===== src/rtl/regfile_pkg.sv =====
// regfile_pkg: shared types for the register-file write-back path.
// Holds the zero-register index, the index type and the queue entry layout.
package regfile_pkg;

  localparam int WBQ_DATA_W = 64;

  typedef logic [4:0] reg_idx_t;

  localparam reg_idx_t REG_ZERO = 5'd31;

  typedef struct packed {
    reg_idx_t              rd;
    logic [WBQ_DATA_W-1:0] data;
  } wb_entry_t;

endpackage


===== src/rtl/wbq_fwd_match.sv =====
// wbq_fwd_match: finds the youngest pending entry for one read index.
// Ports: i_idx read index, i_ent age-ordered entries (0 = oldest),
// i_live occupancy mask, o_hit match flag, o_data matched value.
module wbq_fwd_match
  import regfile_pkg::*;
#(
  parameter int DEPTH  = 4,
  parameter int DATA_W = WBQ_DATA_W
) (
  input  reg_idx_t          i_idx,
  input  wb_entry_t         i_ent [DEPTH],
  input  logic [DEPTH-1:0]  i_live,
  output logic              o_hit,
  output logic [DATA_W-1:0] o_data
);

  // Later (younger) matches overwrite earlier ones.
  always_comb begin
    o_hit  = 1'b0;
    o_data = '0;
    for (int k = 0; k < DEPTH; k++) begin
      if (i_live[k] && i_ent[k].rd == i_idx &&
          i_idx != REG_ZERO) begin
        o_hit  = 1'b1;
        o_data = DATA_W'(i_ent[k].data);
      end
    end
  end

endmodule


===== src/rtl/regfile_wb_queue.sv =====
// regfile_wb_queue: FIFO of completed results draining into the regfile
// write port; X31 writes dropped. Ports: clk, reset (async, active-low),
// in_valid/in_ready/in_reg/in_data push side, drain_en, RegWrite/
// WriteRegister/WriteData regfile side, ReadRegister1/2 with
// fwd_hit1/2 and fwd_data1/2 forwarding, count occupancy.
// Forwarding logic is built only when WBQ_FORWARD_EN is defined.
module regfile_wb_queue
  import regfile_pkg::*;
#(
  parameter int DEPTH  = 4,
  parameter int DATA_W = WBQ_DATA_W
) (
  input  logic                     clk,
  input  logic                     reset,
  input  logic                     in_valid,
  output logic                     in_ready,
  input  logic [4:0]               in_reg,
  input  logic [DATA_W-1:0]        in_data,
  input  logic                     drain_en,
  output logic                     RegWrite,
  output logic [4:0]               WriteRegister,
  output logic [DATA_W-1:0]        WriteData,
  input  logic [4:0]               ReadRegister1,
  input  logic [4:0]               ReadRegister2,
  output logic                     fwd_hit1,
  output logic                     fwd_hit2,
  output logic [DATA_W-1:0]        fwd_data1,
  output logic [DATA_W-1:0]        fwd_data2,
  output logic [$clog2(DEPTH):0]   count
);

  localparam int PW = $clog2(DEPTH);
  localparam int CW = PW + 1;

  wb_entry_t      r_mem [DEPTH];
  logic [PW-1:0]  r_head;
  logic [PW-1:0]  r_tail;
  logic [CW-1:0]  r_count;
  logic           w_empty;
  logic           w_push;
  logic           w_pop;

  assign w_empty  = (r_count == '0);
  assign in_ready = (r_count != CW'(DEPTH));
  assign RegWrite = drain_en && !w_empty;
  assign count    = r_count;

  // X31 still handshakes but is never stored.
  assign w_push = in_valid && in_ready &&
                  (in_reg != REG_ZERO);
  assign w_pop  = RegWrite;

  assign WriteRegister = w_empty ? '0 :
                         r_mem[r_head].rd;
  assign WriteData     = w_empty ? '0 :
                         DATA_W'(r_mem[r_head].data);

  always_ff @(posedge clk) begin
    if (w_push) begin
      r_mem[r_tail].rd   <= in_reg;
      r_mem[r_tail].data <= WBQ_DATA_W'(in_data);
    end
  end

  always_ff @(posedge clk or negedge reset) begin
    if (!reset) begin
      r_head  <= '0;
      r_tail  <= '0;
      r_count <= '0;
    end else begin
      if (w_push) r_tail <= r_tail + PW'(1);
      if (w_pop)  r_head <= r_head + PW'(1);
      case ({w_push, w_pop})
        2'b10:   r_count <= r_count + CW'(1);
        2'b01:   r_count <= r_count - CW'(1);
        default: r_count <= r_count;
      endcase
    end
  end

`ifdef WBQ_FORWARD_EN
  wb_entry_t        w_age [DEPTH];
  logic [DEPTH-1:0] w_live;

  // Rotate storage so index 0 is the head (oldest).
  always_comb begin
    for (int k = 0; k < DEPTH; k++) begin
      w_age[k]  = r_mem[r_head + PW'(k)];
      w_live[k] = (CW'(k) < r_count);
    end
  end

  wbq_fwd_match #(
    .DEPTH  (DEPTH),
    .DATA_W (DATA_W)
  ) u_fwd1 (
    .i_idx  (ReadRegister1),
    .i_ent  (w_age),
    .i_live (w_live),
    .o_hit  (fwd_hit1),
    .o_data (fwd_data1)
  );

  wbq_fwd_match #(
    .DEPTH  (DEPTH),
    .DATA_W (DATA_W)
  ) u_fwd2 (
    .i_idx  (ReadRegister2),
    .i_ent  (w_age),
    .i_live (w_live),
    .o_hit  (fwd_hit2),
    .o_data (fwd_data2)
  );
`else
  logic w_unused_rd;

  assign w_unused_rd = ^{ReadRegister1, ReadRegister2};
  assign fwd_hit1    = 1'b0;
  assign fwd_hit2    = 1'b0;
  assign fwd_data1   = '0;
  assign fwd_data2   = '0;
`endif

endmodule

===== config.mk =====
export PLATFORM = ihp-sg13g2
export DESIGN_NAME = regfile_wb_queue
export DESIGN_NICKNAME = d
export VERILOG_FILES = /design/src/rtl/regfile_pkg.sv /design/src/rtl/wbq_fwd_match.sv /design/src/rtl/regfile_wb_queue.sv
export SDC_FILE = /design/constraint.sdc
export NUM_CORES = 1
export LEC_CHECK = 0
export BUFFER_PORTS_ARGS = -buffer_cell sg13g2_buf_2
export CORE_UTILIZATION = 30
export CTS_CLUSTER_DIAMETER = 150
export DETAILED_ROUTE_END_ITERATION = 8
export SLEW_MARGIN = 25
export SYNTH_ARGS = -nofsm -noshare
export SYNTH_HDL_FRONTEND = slang
export SYNTH_SLANG_ARGS = --single-unit

===== constraint.sdc =====
create_clock -name clk -period 1.99 [get_ports clk]
set_input_delay 0.2985 -clock clk [delete_from_list [all_inputs] [get_ports clk]]
set_output_delay 0.2985 -clock clk [all_outputs]
set_load 0.005 [all_outputs]

-- After elaboration in Yosys (flattened, before gate mapping)
Memory sizes are Yosys's and may differ from the RTL's.
Cells that the tools add are included.
- mux-type cells: 5
- equal/unequal tests: 4
- reduce and logical (&&, ||, !) cells: 6
- add/sub/neg operators: 4
- operators with widths (operator ; number):
    $mux 64 ; 1
    $pmux 3 s2 ; 1
    $mux 5 ; 1
    $ne 5x5->1 const B ; 1
    $add 2x1->2 const B ; 2
    $add 3x1->3 const B ; 1
    $logic_and 1x1->1 ; 3
    $logic_not 3->1 ; 1
    $ne 3x3->1 const B ; 1
    $sub 3x1->3 const B ; 1
    $eq 2x1->1 const B ; 1
    $eq 2x2->1 const B ; 1
    $mux 1 ; 2
    $reduce_bool 2->1 ; 1
    $logic_not 1->1 ; 1
- input bits: 83
- RAM bits: 276
- memories kept: 1
- output and inout port bits: 204
- flip-flop bits (word level): 7
- word-level logic and storage cells: 23
- memories (memory ; words ; width ; read ports ; clocked after Yosys merged registers in ; write ports ; RTL line ; text):
    r_mem ; 4 ; 69 ; 1 ; 0 ; 1 ; regfile_wb_queue.sv:35 ; wb_entry_t r_mem [DEPTH];

-- Longest topological paths before layout
Gate-level depths: netlist (run 1).
- word-level depth: 5
- mapped depth: 8
- mapped depth without buffers: 4

-- Least setup slack after synthesis (run 1)
No wires, ideal clock.
- path type: input to register
- start point: in in_reg[1]
- end point: mem r_mem[1][58] (netlist name)
- data arrival time: 1095 ps
- buffers on the path: 4
- setup time: 118 ps
- setup slack: 777 ps
- stages: 8
- required time: 1872 ps
- cell sequence: and3_2 -> a21oi_2 -> buf_8 -> nand4_1 -> buf_4 -> buf_8 -> buf_8 -> mux2_1
- longest elaborated chain between the ends: 4
- RTL lines (what ; RTL line ; text):
    from (decl) ; regfile_wb_queue.sv:17 ; input logic [4:0] in_reg,
    $ne 5x5->1 ; regfile_wb_queue.sv:50 ; (in_reg != REG_ZERO);
    $logic_and 1x1->1 ; regfile_wb_queue.sv:49 ; assign w_push = in_valid && in_ready &&
    $mux 1 ; regfile_wb_queue.sv:59 ; if (w_push) begin
    $mux 1 (implied by the code) ; regfile_wb_queue.sv:61 ; r_mem[r_tail].data <= WBQ_DATA_W'(in_data);
    to (decl) ; regfile_wb_queue.sv:35 ;
No other way between the ends.

-- Worst setup path in the final report (run 1)
- start point: reg r_head[0]
- end point: out WriteData[60]
- longest elaborated chain between the ends: 2
- RTL lines (what ; RTL line ; text):
    from (decl) ; regfile_wb_queue.sv:36 ; logic [PW-1:0] r_head;
    from (signal assigned) ; regfile_wb_queue.sv:72 ; if (w_pop) r_head <= r_head + PW'(1);
    $mem_v2 4x69 ; -- ;
    $mux 64 ; regfile_wb_queue.sv:55 ; assign WriteData = w_empty ? '0 :
    to (decl) ; regfile_wb_queue.sv:22 ; output logic [DATA_W-1:0] WriteData,
No other way between the ends.

==> flow_summary.toml, run 1 <==
[outcome]
status = "completed"

[grt]
antenna_found_initial = 0
grt_use_total_pct = 5.681
grt_overflow = 0
grt_pass1_vias = 8633
grt_pass1_wl_mm = 66.74
grt_max_degree = 9

[floorplanning]
die_w_um = 319.8
die_y_um = 319.8
num_tap_cells = 0
io_pins = 287
coreArea_um2 = 79490
die-area_um2 = 102300
row_count = 74
start_util_pct = 30.62

[routing]
antenna_left = 0
drt_wl_total_mm = 44.94
first_iter_violations = 259
drc = 0
vias = 7441
dr.pass1.iters = 4
wl_per_cell_um = 31.23
viasPerCell = 5.171

[finish]
nets = 1519
final_cell_mix = "283 x dfrbpq_1, 278 x mux2_1, 276 x tiehi"
regArea_um2 = 13860
final_common_cell = "dfrbpq_1"
drive_gt1_share_pct = 15.50
nFillCells = 4767
diodes = 0
area_delta_synth_final_pct = 22.78
multi_input_area_um2 = 8702
utilization_pct = 37.59

[timing]
setup_viol = 0
hold_viol = 0
final.min_clock_period_ps = 1813
period_share_pct = 91.09
fin_ws_ps = 177.2
fin_tns_setup_ps = 0
rsz0062_at_grt = "no"
fmax_mhz = 551.6
maxSlewViolCount = 0
drv_fanout = 0
skew_ps = 8.640
tightestPinTransition_ps = 345.5
relSlewSlack_pct = 86.22
whs_ps = 243.6

[hold_path]
hold_path.class = "in -> reg"

[cts]
cts_buffers = 45
cts_resized = 0
clkSinkCount = 283
tritoncts = "built"
hold_buffers = 0
ctsHtreeMaxLevel = 3
clk_path_buf_depth = 3
post_cts.repair.setup_buffers = 0
root_buffer = "buf_16"
worstSkewPairLatency_ps = 270
clk_pin_slew_ps = 30

[pwr]
ir_worst_vdd_v = 0.01283
power_density_nw_per_um2 = 864.1
leakage_uw = 3.312

[synth]
yosys_warnings = 1
yosys-mux-area-fraction_pct = 31.53
synth_area_um2 = 24340
synthCells = 935
synth_cell_types = 29
yosysSeqAreaShare_pct = 56.97
synth_top_area_share_pct = 56.97
synth_compound_area_share_pct = 0.3579
synth-simple-area-share_pct = 3.631
ys_ff_latch = 283
synth_xor_area_share_pct = 0.2386
yosysTopAreaCell = "dfrbpq_1"
synth_comb_area_leader = "multiplexers"
synthTopCellsByArea = "dfrbpq_1 57%, mux2_1 21%, mux4_1 11%, buf_1 4.4%, nor2b_1 2.7%"
avgSynthCellArea_um2 = 26.03

[setup_path]
required_ps = 1690
cp-start-kind = "flip-flop"
critPathKind = "reg -> out"
crit_fanout = 7
critPathArrivalTime_ps = 1510
worst_setup_path_end_kind = "primary output"

[placement]
hpwlAfterDp_mm = 34.67
io_buffers = 146
gp_congestion = 0.4891
dpl_worst_slack_ps = 199.8

[flow_run]
maxCapViolCount = 0
-- Yosys cell counts --
cell,instances
mux4_1,69
inv_1,4
xnor2_1,3
nand2b_1,1
nor2_1,3
nand4_1,4
tiehi,1
nand2_1,2
a21o_1,1
buf_4,25
dfrbpq_1,283
tielo,1
nor2b_1,73
and4_1,1
a21oi_2,1
nand3_1,3
buf_1,146
buf_2,11
a21oi_1,3
nor3_1,3
a221oi_1,1
mux2_1,278
nor4_1,1
nand3b_1,1
o21ai_1,2
and3_2,1
and2_1,3
buf_8,9
xor2_1,1
-- path summary, 6_finish.rpt --
| path | depth (start not counted) | slack (ps) | to | start |
|---|---|---|---|---|
| max | 5 | 180 | WriteData[60] | r_head[0]$_DFFE_PN0P_ |
| min | 2 | 240 | r_mem[3][47]$_DFFE_PP_ | in_data[47] |
| max reg2reg | 6 | 410 | r_mem[2][38]$_DFFE_PP_ | count[0]$_DFFE_PN0P_ |
| min reg2reg | 1 | 310 | r_mem[0][14]$_DFFE_PP_ | r_mem[0][14]$_DFFE_PP_ |
| max in group asynchronous | 1 | 1670 | count[1]$_DFFE_PN0P_ | reset |
| min in group asynchronous | 1 | 290 | r_tail[1]$_DFFE_PN0P_ | reset |
-- layout make-up --
type | instances | share of cell area, %
repair buffers | 241 | 6.959
flip-flops and latches | 283 | 46.40
tie cells | 406 | 9.861
inverters | 4 | 0.07286
multi-input cells | 455 | 29.12
clock buffers | 50 | 7.590
-- metal layers --
layer	routed length, um	part of all wire, %	GRT usage [%]
Metal2	25300	56	13.91
Metal3	19580	44	9.236
Metal4	42	0.093	0
Metal5	12	0.027	0
-- critical path, stage by stage, from the launching register on --
cell,delay (ps)
dfrbpq_1,300
buf_2,240
buf_2,250
mux4_1,290
nor2b_1,80
buf_2,80
-- metrics by stage --
stage	cell area [um^2]	std cells	power, uW
floorplan	27270	1339	18130
global placement	27610	1389	20490
detailed placement	27610	1389	20630
CTS	29880	1439	26130
global route	29880	1439	27090
finish	29880	1439	25820
-- registers in the layout, indices dropped and copies added (netlist names) --
signal  count
r_head      2
r_mem     276
count       3
r_tail      2
-- where the power goes --
part           internal (uW)  switching, uW
combinational           4970           2780
clock                   3650           1770
sequential             11700            995
total                  20300           5540
-- kinds of logic after synthesis --
logic type	Yosys count
buffers and inverters	195
AOI/OAI and AO/OA	8
xor gates and xnor gates	4
other	2
and+or+nand+nor	96
DFF	283
muxes	347
Note: power is estimated with default switching activity, not from simulation.
==> run 2, diff against run 1 <==
--- a/config.mk
+++ b/config.mk
@@ -6,9 +6,12 @@
 export NUM_CORES = 1
 export LEC_CHECK = 0
 export BUFFER_PORTS_ARGS = -buffer_cell sg13g2_buf_2
+export CELL_PAD_IN_SITES_DETAIL_PLACEMENT = 0
+export CELL_PAD_IN_SITES_GLOBAL_PLACEMENT = 2
 export CORE_UTILIZATION = 30
 export CTS_CLUSTER_DIAMETER = 150
 export DETAILED_ROUTE_END_ITERATION = 8
+export PLACE_DENSITY_LB_ADDON = 0.1
 export SLEW_MARGIN = 25
 export SYNTH_ARGS = -nofsm -noshare
 export SYNTH_HDL_FRONTEND = slang
==> constraint.sdc (replaced) <==
create_clock -name clk -period 1.9 [get_ports clk]
set_input_delay 0.285 -clock clk [delete_from_list [all_inputs] [get_ports clk]]
set_output_delay 0.285 -clock clk [all_outputs]
set_load 0.005 [all_outputs]
==> run 2 against run 1 <==
Effect of this change:
- clock skew fell by 4.1 ps
- die area is the same
- global-route usage grew 0.25 points
- critical path type unchanged
- largest cell class unchanged
==> flow_summary.toml, run 2 (same netlist as run 1, synthesis figures left out) <==
[outcome]
status = "completed"

[timing]
rsz0062_at_grt = "no"
drv_fanout = 0
period_share_pct = 89.69
relSlewSlack_pct = 87.55
hold_viol = 0
skew_ps = 4.505
tightestPinTransition_ps = 312.1
fin_tns_setup_ps = 0
maxSlewViolCount = 0
fmax_mhz = 586.8
final.min_clock_period_ps = 1704
setup_viol = 0

[grt]
grt_max_degree = 9
antenna_found_initial = 0
grt_pass1_wl_mm = 68.58
grt_overflow = 0
grt.busiest_layer = "Metal2"
grt_use_total_pct = 5.933
grtUsagemetal4_pct = 0
grt_util_metal2_pct = 13.60
metal3_usage_pct = 10.38
grt_pass1_vias = 8635

[finish]
utilization_pct = 37.78
final_cell_mix = "283 x dfrbpq_1, 278 x mux2_1, 276 x tiehi"
top_register = "r_mem"
final_common_cell = "dfrbpq_1"
diodes = 0
area_delta_synth_final_pct = 23.38
nets = 1516
drive_gt1_share_pct = 16.64
largest_reg_flops = 276

[floorplanning]
die_y_um = 319.8
coreArea_um2 = 79490
start_util_pct = 30.62
row_count = 74
die_w_um = 319.8
die-area_um2 = 102300
num_tap_cells = 0
io_pins = 287

[placement]
io_buffers = 146
gp_congestion = 0.4882
hpwlAfterDp_mm = 35.91

[routing]
antenna_left = 0
first_iter_violations = 141
drt_wl_total_mm = 46.83
vias = 7391
wl_per_cell_um = 32.61
viasPerCell = 5.147
dr.pass1.iters = 4
drc = 0

[pwr]
p_clk_share_pct = 21.0
p_seq_share_pct = 48.6
p_int_uw = 21370
power_density_nw_per_um2 = 906.2
pwr-share-comb_pct = 30.4
leakage_uw = 3.301
p_switching_uw = 5834
switching_share_pct = 21.44
ir_worst_vdd_v = 0.006932

[cts]
cts_resized = 0
ctsHtreeMaxLevel = 3
root_buffer = "buf_16"
clk_path_buf_depth = 3
post_cts.repair.setup_buffers = 0
hold_buffers = 0
tritoncts = "built"
clkSinkCount = 283
clk_pin_slew_ps = 30
worstSkewPairLatency_ps = 270
cts_buffers = 45

[setup_path]
worst_setup_path_end_kind = "primary output"
critPathArrivalTime_ps = 1420
critPathMaxStageDelay_ps = 360
crit_fanout = 7
slowest_stage = "dfrbpq_1"
cp-start-kind = "flip-flop"
critPathKind = "reg -> out"
crit_top_cell = "buf_2"
crit_chain = "buf_8 > buf_2 > mux4_1 > nor2b_1 > buf_2"
required_ps = 1620

[hold_path]
hold_path.class = "in -> reg"

[flow_run]
maxCapViolCount = 0
[run 2: cell count changes in the layout (fill, tap and decap cells not counted)]
cell	delta
buf_2	+4
buf_8	+8
buf_1	-19
buf_4	+4
[run 2: power groups by stage]
| stage | combinational [uW] | clock [uW] | sequential [uW] |
|---|---|---|---|
| after floorplan | 6090 | 0 | 12900 |
| after CTS | 8570 | 5820 | 13300 |
| final | 8280 | 5710 | 13200 |
| after global placement | 8500 | 0 | 13300 |
| after detailed placement | 8510 | 0 | 13300 |
| after global routing | 9110 | 6040 | 13500 |
[run 2: stage by stage]
step | area [um^2] | std cells | setup WS [ps] | total power [uW] | hold WS (ps)
after floorplan | 27270 | 1339 | 700.7 | 18980 | 280.8
after global placement | 27750 | 1385 | 255.9 | 21830 | 304.2
after CTS | 30030 | 1436 | 64.95 | 27680 | 180.5
final | 30030 | 1436 | 195.9 | 27210 | 230.4
after global routing | 30030 | 1436 | 13.15 | 28670 | 182.3
after detailed placement | 27760 | 1386 | 211.0 | 21860 | 309.3
[run 2: worst max-delay path, delay by kind of cell, from the launching register on]
family / cells / cell delay, ps
buffers and inverters: 3 / 450
AND/OR/NAND/NOR: 1 / 160
flip-flops: 1 / 360
multiplexers: 1 / 180
[run 2: cell type report]
type,instances,area [um^2]
Inverter,4,21.77
Clock buffer,50,2268
Fill cell,4808,49460
Timing Repair Buffer,238,2224
Tie cell,406,2947
Multi-Input combinational cell,455,8702
Sequential cell,283,13860
[run 2: per-layer routing]
layer   wire length, um  vias to the layer above  part of all wire, %
Metal4               89                        0                 0.19
Metal3            21920                       16                   47
Metal2            24820                     3265                   53
Metal5                0                        -                    0
Metal1                -                     4110                    -
[run 2: final timing paths]
path / startpoint / to / slack, ps / cells after the start
setup / recovery: r_head[0]$_DFFE_PN0P_ / WriteData[32] / 200 / 5
hold / removal: in_data[53] / r_mem[3][53]$_DFFE_PP_ / 230 / 2
setup reg to reg: count[0]$_DFFE_PN0P_ / r_mem[2][4]$_DFFE_PP_ / 290 / 7
hold reg to reg: r_mem[2][0]$_DFFE_PP_ / r_mem[2][0]$_DFFE_PP_ / 310 / 1
max in group asynchronous: reset / r_tail[1]$_DFFE_PN0P_ / 1610 / 1
min in group asynchronous: reset / r_head[1]$_DFFE_PN0P_ / 270 / 1
==> run 3, diff against run 2 <==
--- a/config.mk
+++ b/config.mk
@@ -12,6 +12,7 @@
 export CTS_CLUSTER_DIAMETER = 150
 export DETAILED_ROUTE_END_ITERATION = 8
 export PLACE_DENSITY_LB_ADDON = 0.1
+export REMOVE_ABC_BUFFERS = 1
 export SLEW_MARGIN = 25
 export SYNTH_ARGS = -nofsm -noshare
 export SYNTH_HDL_FRONTEND = slang
==> run 3 against run 2 <==
Effect of this change:
- critical path depth stayed put
- combinational power rose by 1%
- global-route usage decreased by 0.082 points
- non-clock buffer count grew 7
- critical path type unchanged
- worst setup slack gained 19 ps
- final area increased by 0.42%
- die area stayed put
- clock-buffer cell count stayed put
- sequential power barely moved
- clock skew increased by 0.79 ps
- routed wire length fell by 1.6%
==> flow_summary.toml, run 3 (same netlist as run 1, synthesis figures left out) <==
[pwr]
power_density_nw_per_um2 = 904.8
leakage_uw = 3.293
p_total_uw = 27280
ir_worst_vdd_v = 0.005853

[finish]
area_delta_synth_final_pct = 23.90
instances_no_fill = 1443
drive_gt1_share_pct = 17.26
largest_reg_flops = 276
nets = 1523
diodes = 0
final_common_cell = "dfrbpq_1"
final_cell_mix = "283 x dfrbpq_1, 278 x mux2_1, 276 x tiehi"
top_register = "r_mem"

[routing]
drt-metal2-wl_mm = 23.15
antenna_left = 0
wl_metal3_mm = 22.94
drt_wl_total_mm = 46.10
viasPerCell = 5.148
first_iter_violations = 174
wl_metal4_um = 12
wl_per_cell_um = 31.95
drc = 0
dr.pass1.iters = 4
vias = 7428

[grt]
grt_overflow = 0
grt_pass1_vias = 8743
grt_pass1_wl_mm = 68.01
grt_use_total_pct = 5.851
antenna_found_initial = 0
grt_max_degree = 9

[flow_run]
maxCapViolCount = 0

[floorplanning]
die_y_um = 319.8
start_util_pct = 30.62
io_pins = 287
die-area_um2 = 102300
row_count = 74
num_tap_cells = 0
coreArea_um2 = 79490
die_w_um = 319.8

[cts]
ctsHtreeMaxLevel = 3
clk_pin_slew_ps = 30
cts_buffers = 45
clkSinkCount = 283
clk_path_buf_depth = 3
tritoncts = "built"
worstSkewPairLatency_ps = 260
hold_buffers = 0
root_buffer = "buf_16"

[setup_path]
cp-start-kind = "flip-flop"
critPathKind = "reg -> out"
required_ps = 1620
critPathArrivalTime_ps = 1400
crit_fanout = 8
worst_setup_path_end_kind = "primary output"

[placement]
gp_congestion = 0.4879
dpl_worst_slack_ps = 214.3
dp.cells = 1393
io_buffers = 146
hpwlAfterDp_mm = 35.85

[timing]
final.min_clock_period_ps = 1685
skew_ps = 5.298
setup_viol = 0
rsz0062_at_grt = "no"
maxSlewViolCount = 0
hold_viol = 0
drv_fanout = 0
fin_ws_ps = 215.0
tightestPinTransition_ps = 321.1
period_share_pct = 88.69
relSlewSlack_pct = 87.19
whs_ps = 234.5
fmax_mhz = 593.5

[outcome]
status = "completed"

[hold_path]
hold_path.class = "in -> reg"
[run 3: cell count changes in the layout (fill, tap and decap cells not counted), sizes merged]
| cell | previous run | this run |
|---|---|---|
| buf | 288 | 295 |
[run 3: final timing paths]
check                                           start                     end  cells after the start  slack (ps)
worst max-delay path            r_head[0]$_DFFE_PN0P_           WriteData[24]                      5         210
worst min-delay path                      in_data[31]  r_mem[3][31]$_DFFE_PP_                      2         230
worst max register to register   count[0]$_DFFE_PN0P_  r_mem[2][24]$_DFFE_PP_                      7         250
worst min register to register  r_tail[1]$_DFFE_PN0P_   r_tail[1]$_DFFE_PN0P_                      1         310
max in group asynchronous                       reset   r_tail[1]$_DFFE_PN0P_                      1        1590
min in group asynchronous                       reset    count[2]$_DFFE_PN0P_                      1         290
[run 3: power breakdown]
group,switching (uW),internal [uW],total (uW)
Sequential,983,12200,13200
Clock,1870,3830,5700
Combinational,2980,5410,8390
[run 3: critical path, stage by stage, from the launching register on]
cell and delay [ps]:
dfrbpq_1 320, buf_2 250, buf_8 160, mux4_1 240, nor2b_1 80, buf_2 80
[run 3: repair_timing]
item | 4_1_cts | 5_1_grt
endpoints found under the hold margin | 0 | 0
setup buffers | 0 | 0
endpoints found under the setup margin | 0 | 1
resized for setup | 0 | 1
[run 3: metal layers]
metal,track usage [%],vias to the layer above,part of all wire [%]
Metal5,0,-,0
Metal4,0,0,0.026
Metal3,10.76,4,50
Metal2,12.76,3303,50
Metal1,-,4121,-
[run 3: metrics by stage]
| stage | util (%) | cell area [um^2] | setup TNS (ps) |
|---|---|---|---|
| after CTS | 37.93 | 30150 | 0 |
| after global placement | 35.07 | 27880 | 0 |
| after floorplan | - | 25530 | -656040 |
| after global routing | 37.94 | 30150 | 0 |
| final | 37.94 | 30150 | 0 |
| after detailed placement | 35.07 | 27880 | 0 |
[run 3: final cells by class]
| cell class | count | area, um^2 |
|---|---|---|
| Clock buffer | 50 | 2268 |
| Fill cell | 4814 | 49330 |
| Inverter | 4 | 21.77 |
| Multi-Input combinational cell | 455 | 8709 |
| Sequential cell | 283 | 13860 |
| Tie cell | 406 | 2947 |
| Timing Repair Buffer | 245 | 2344 |
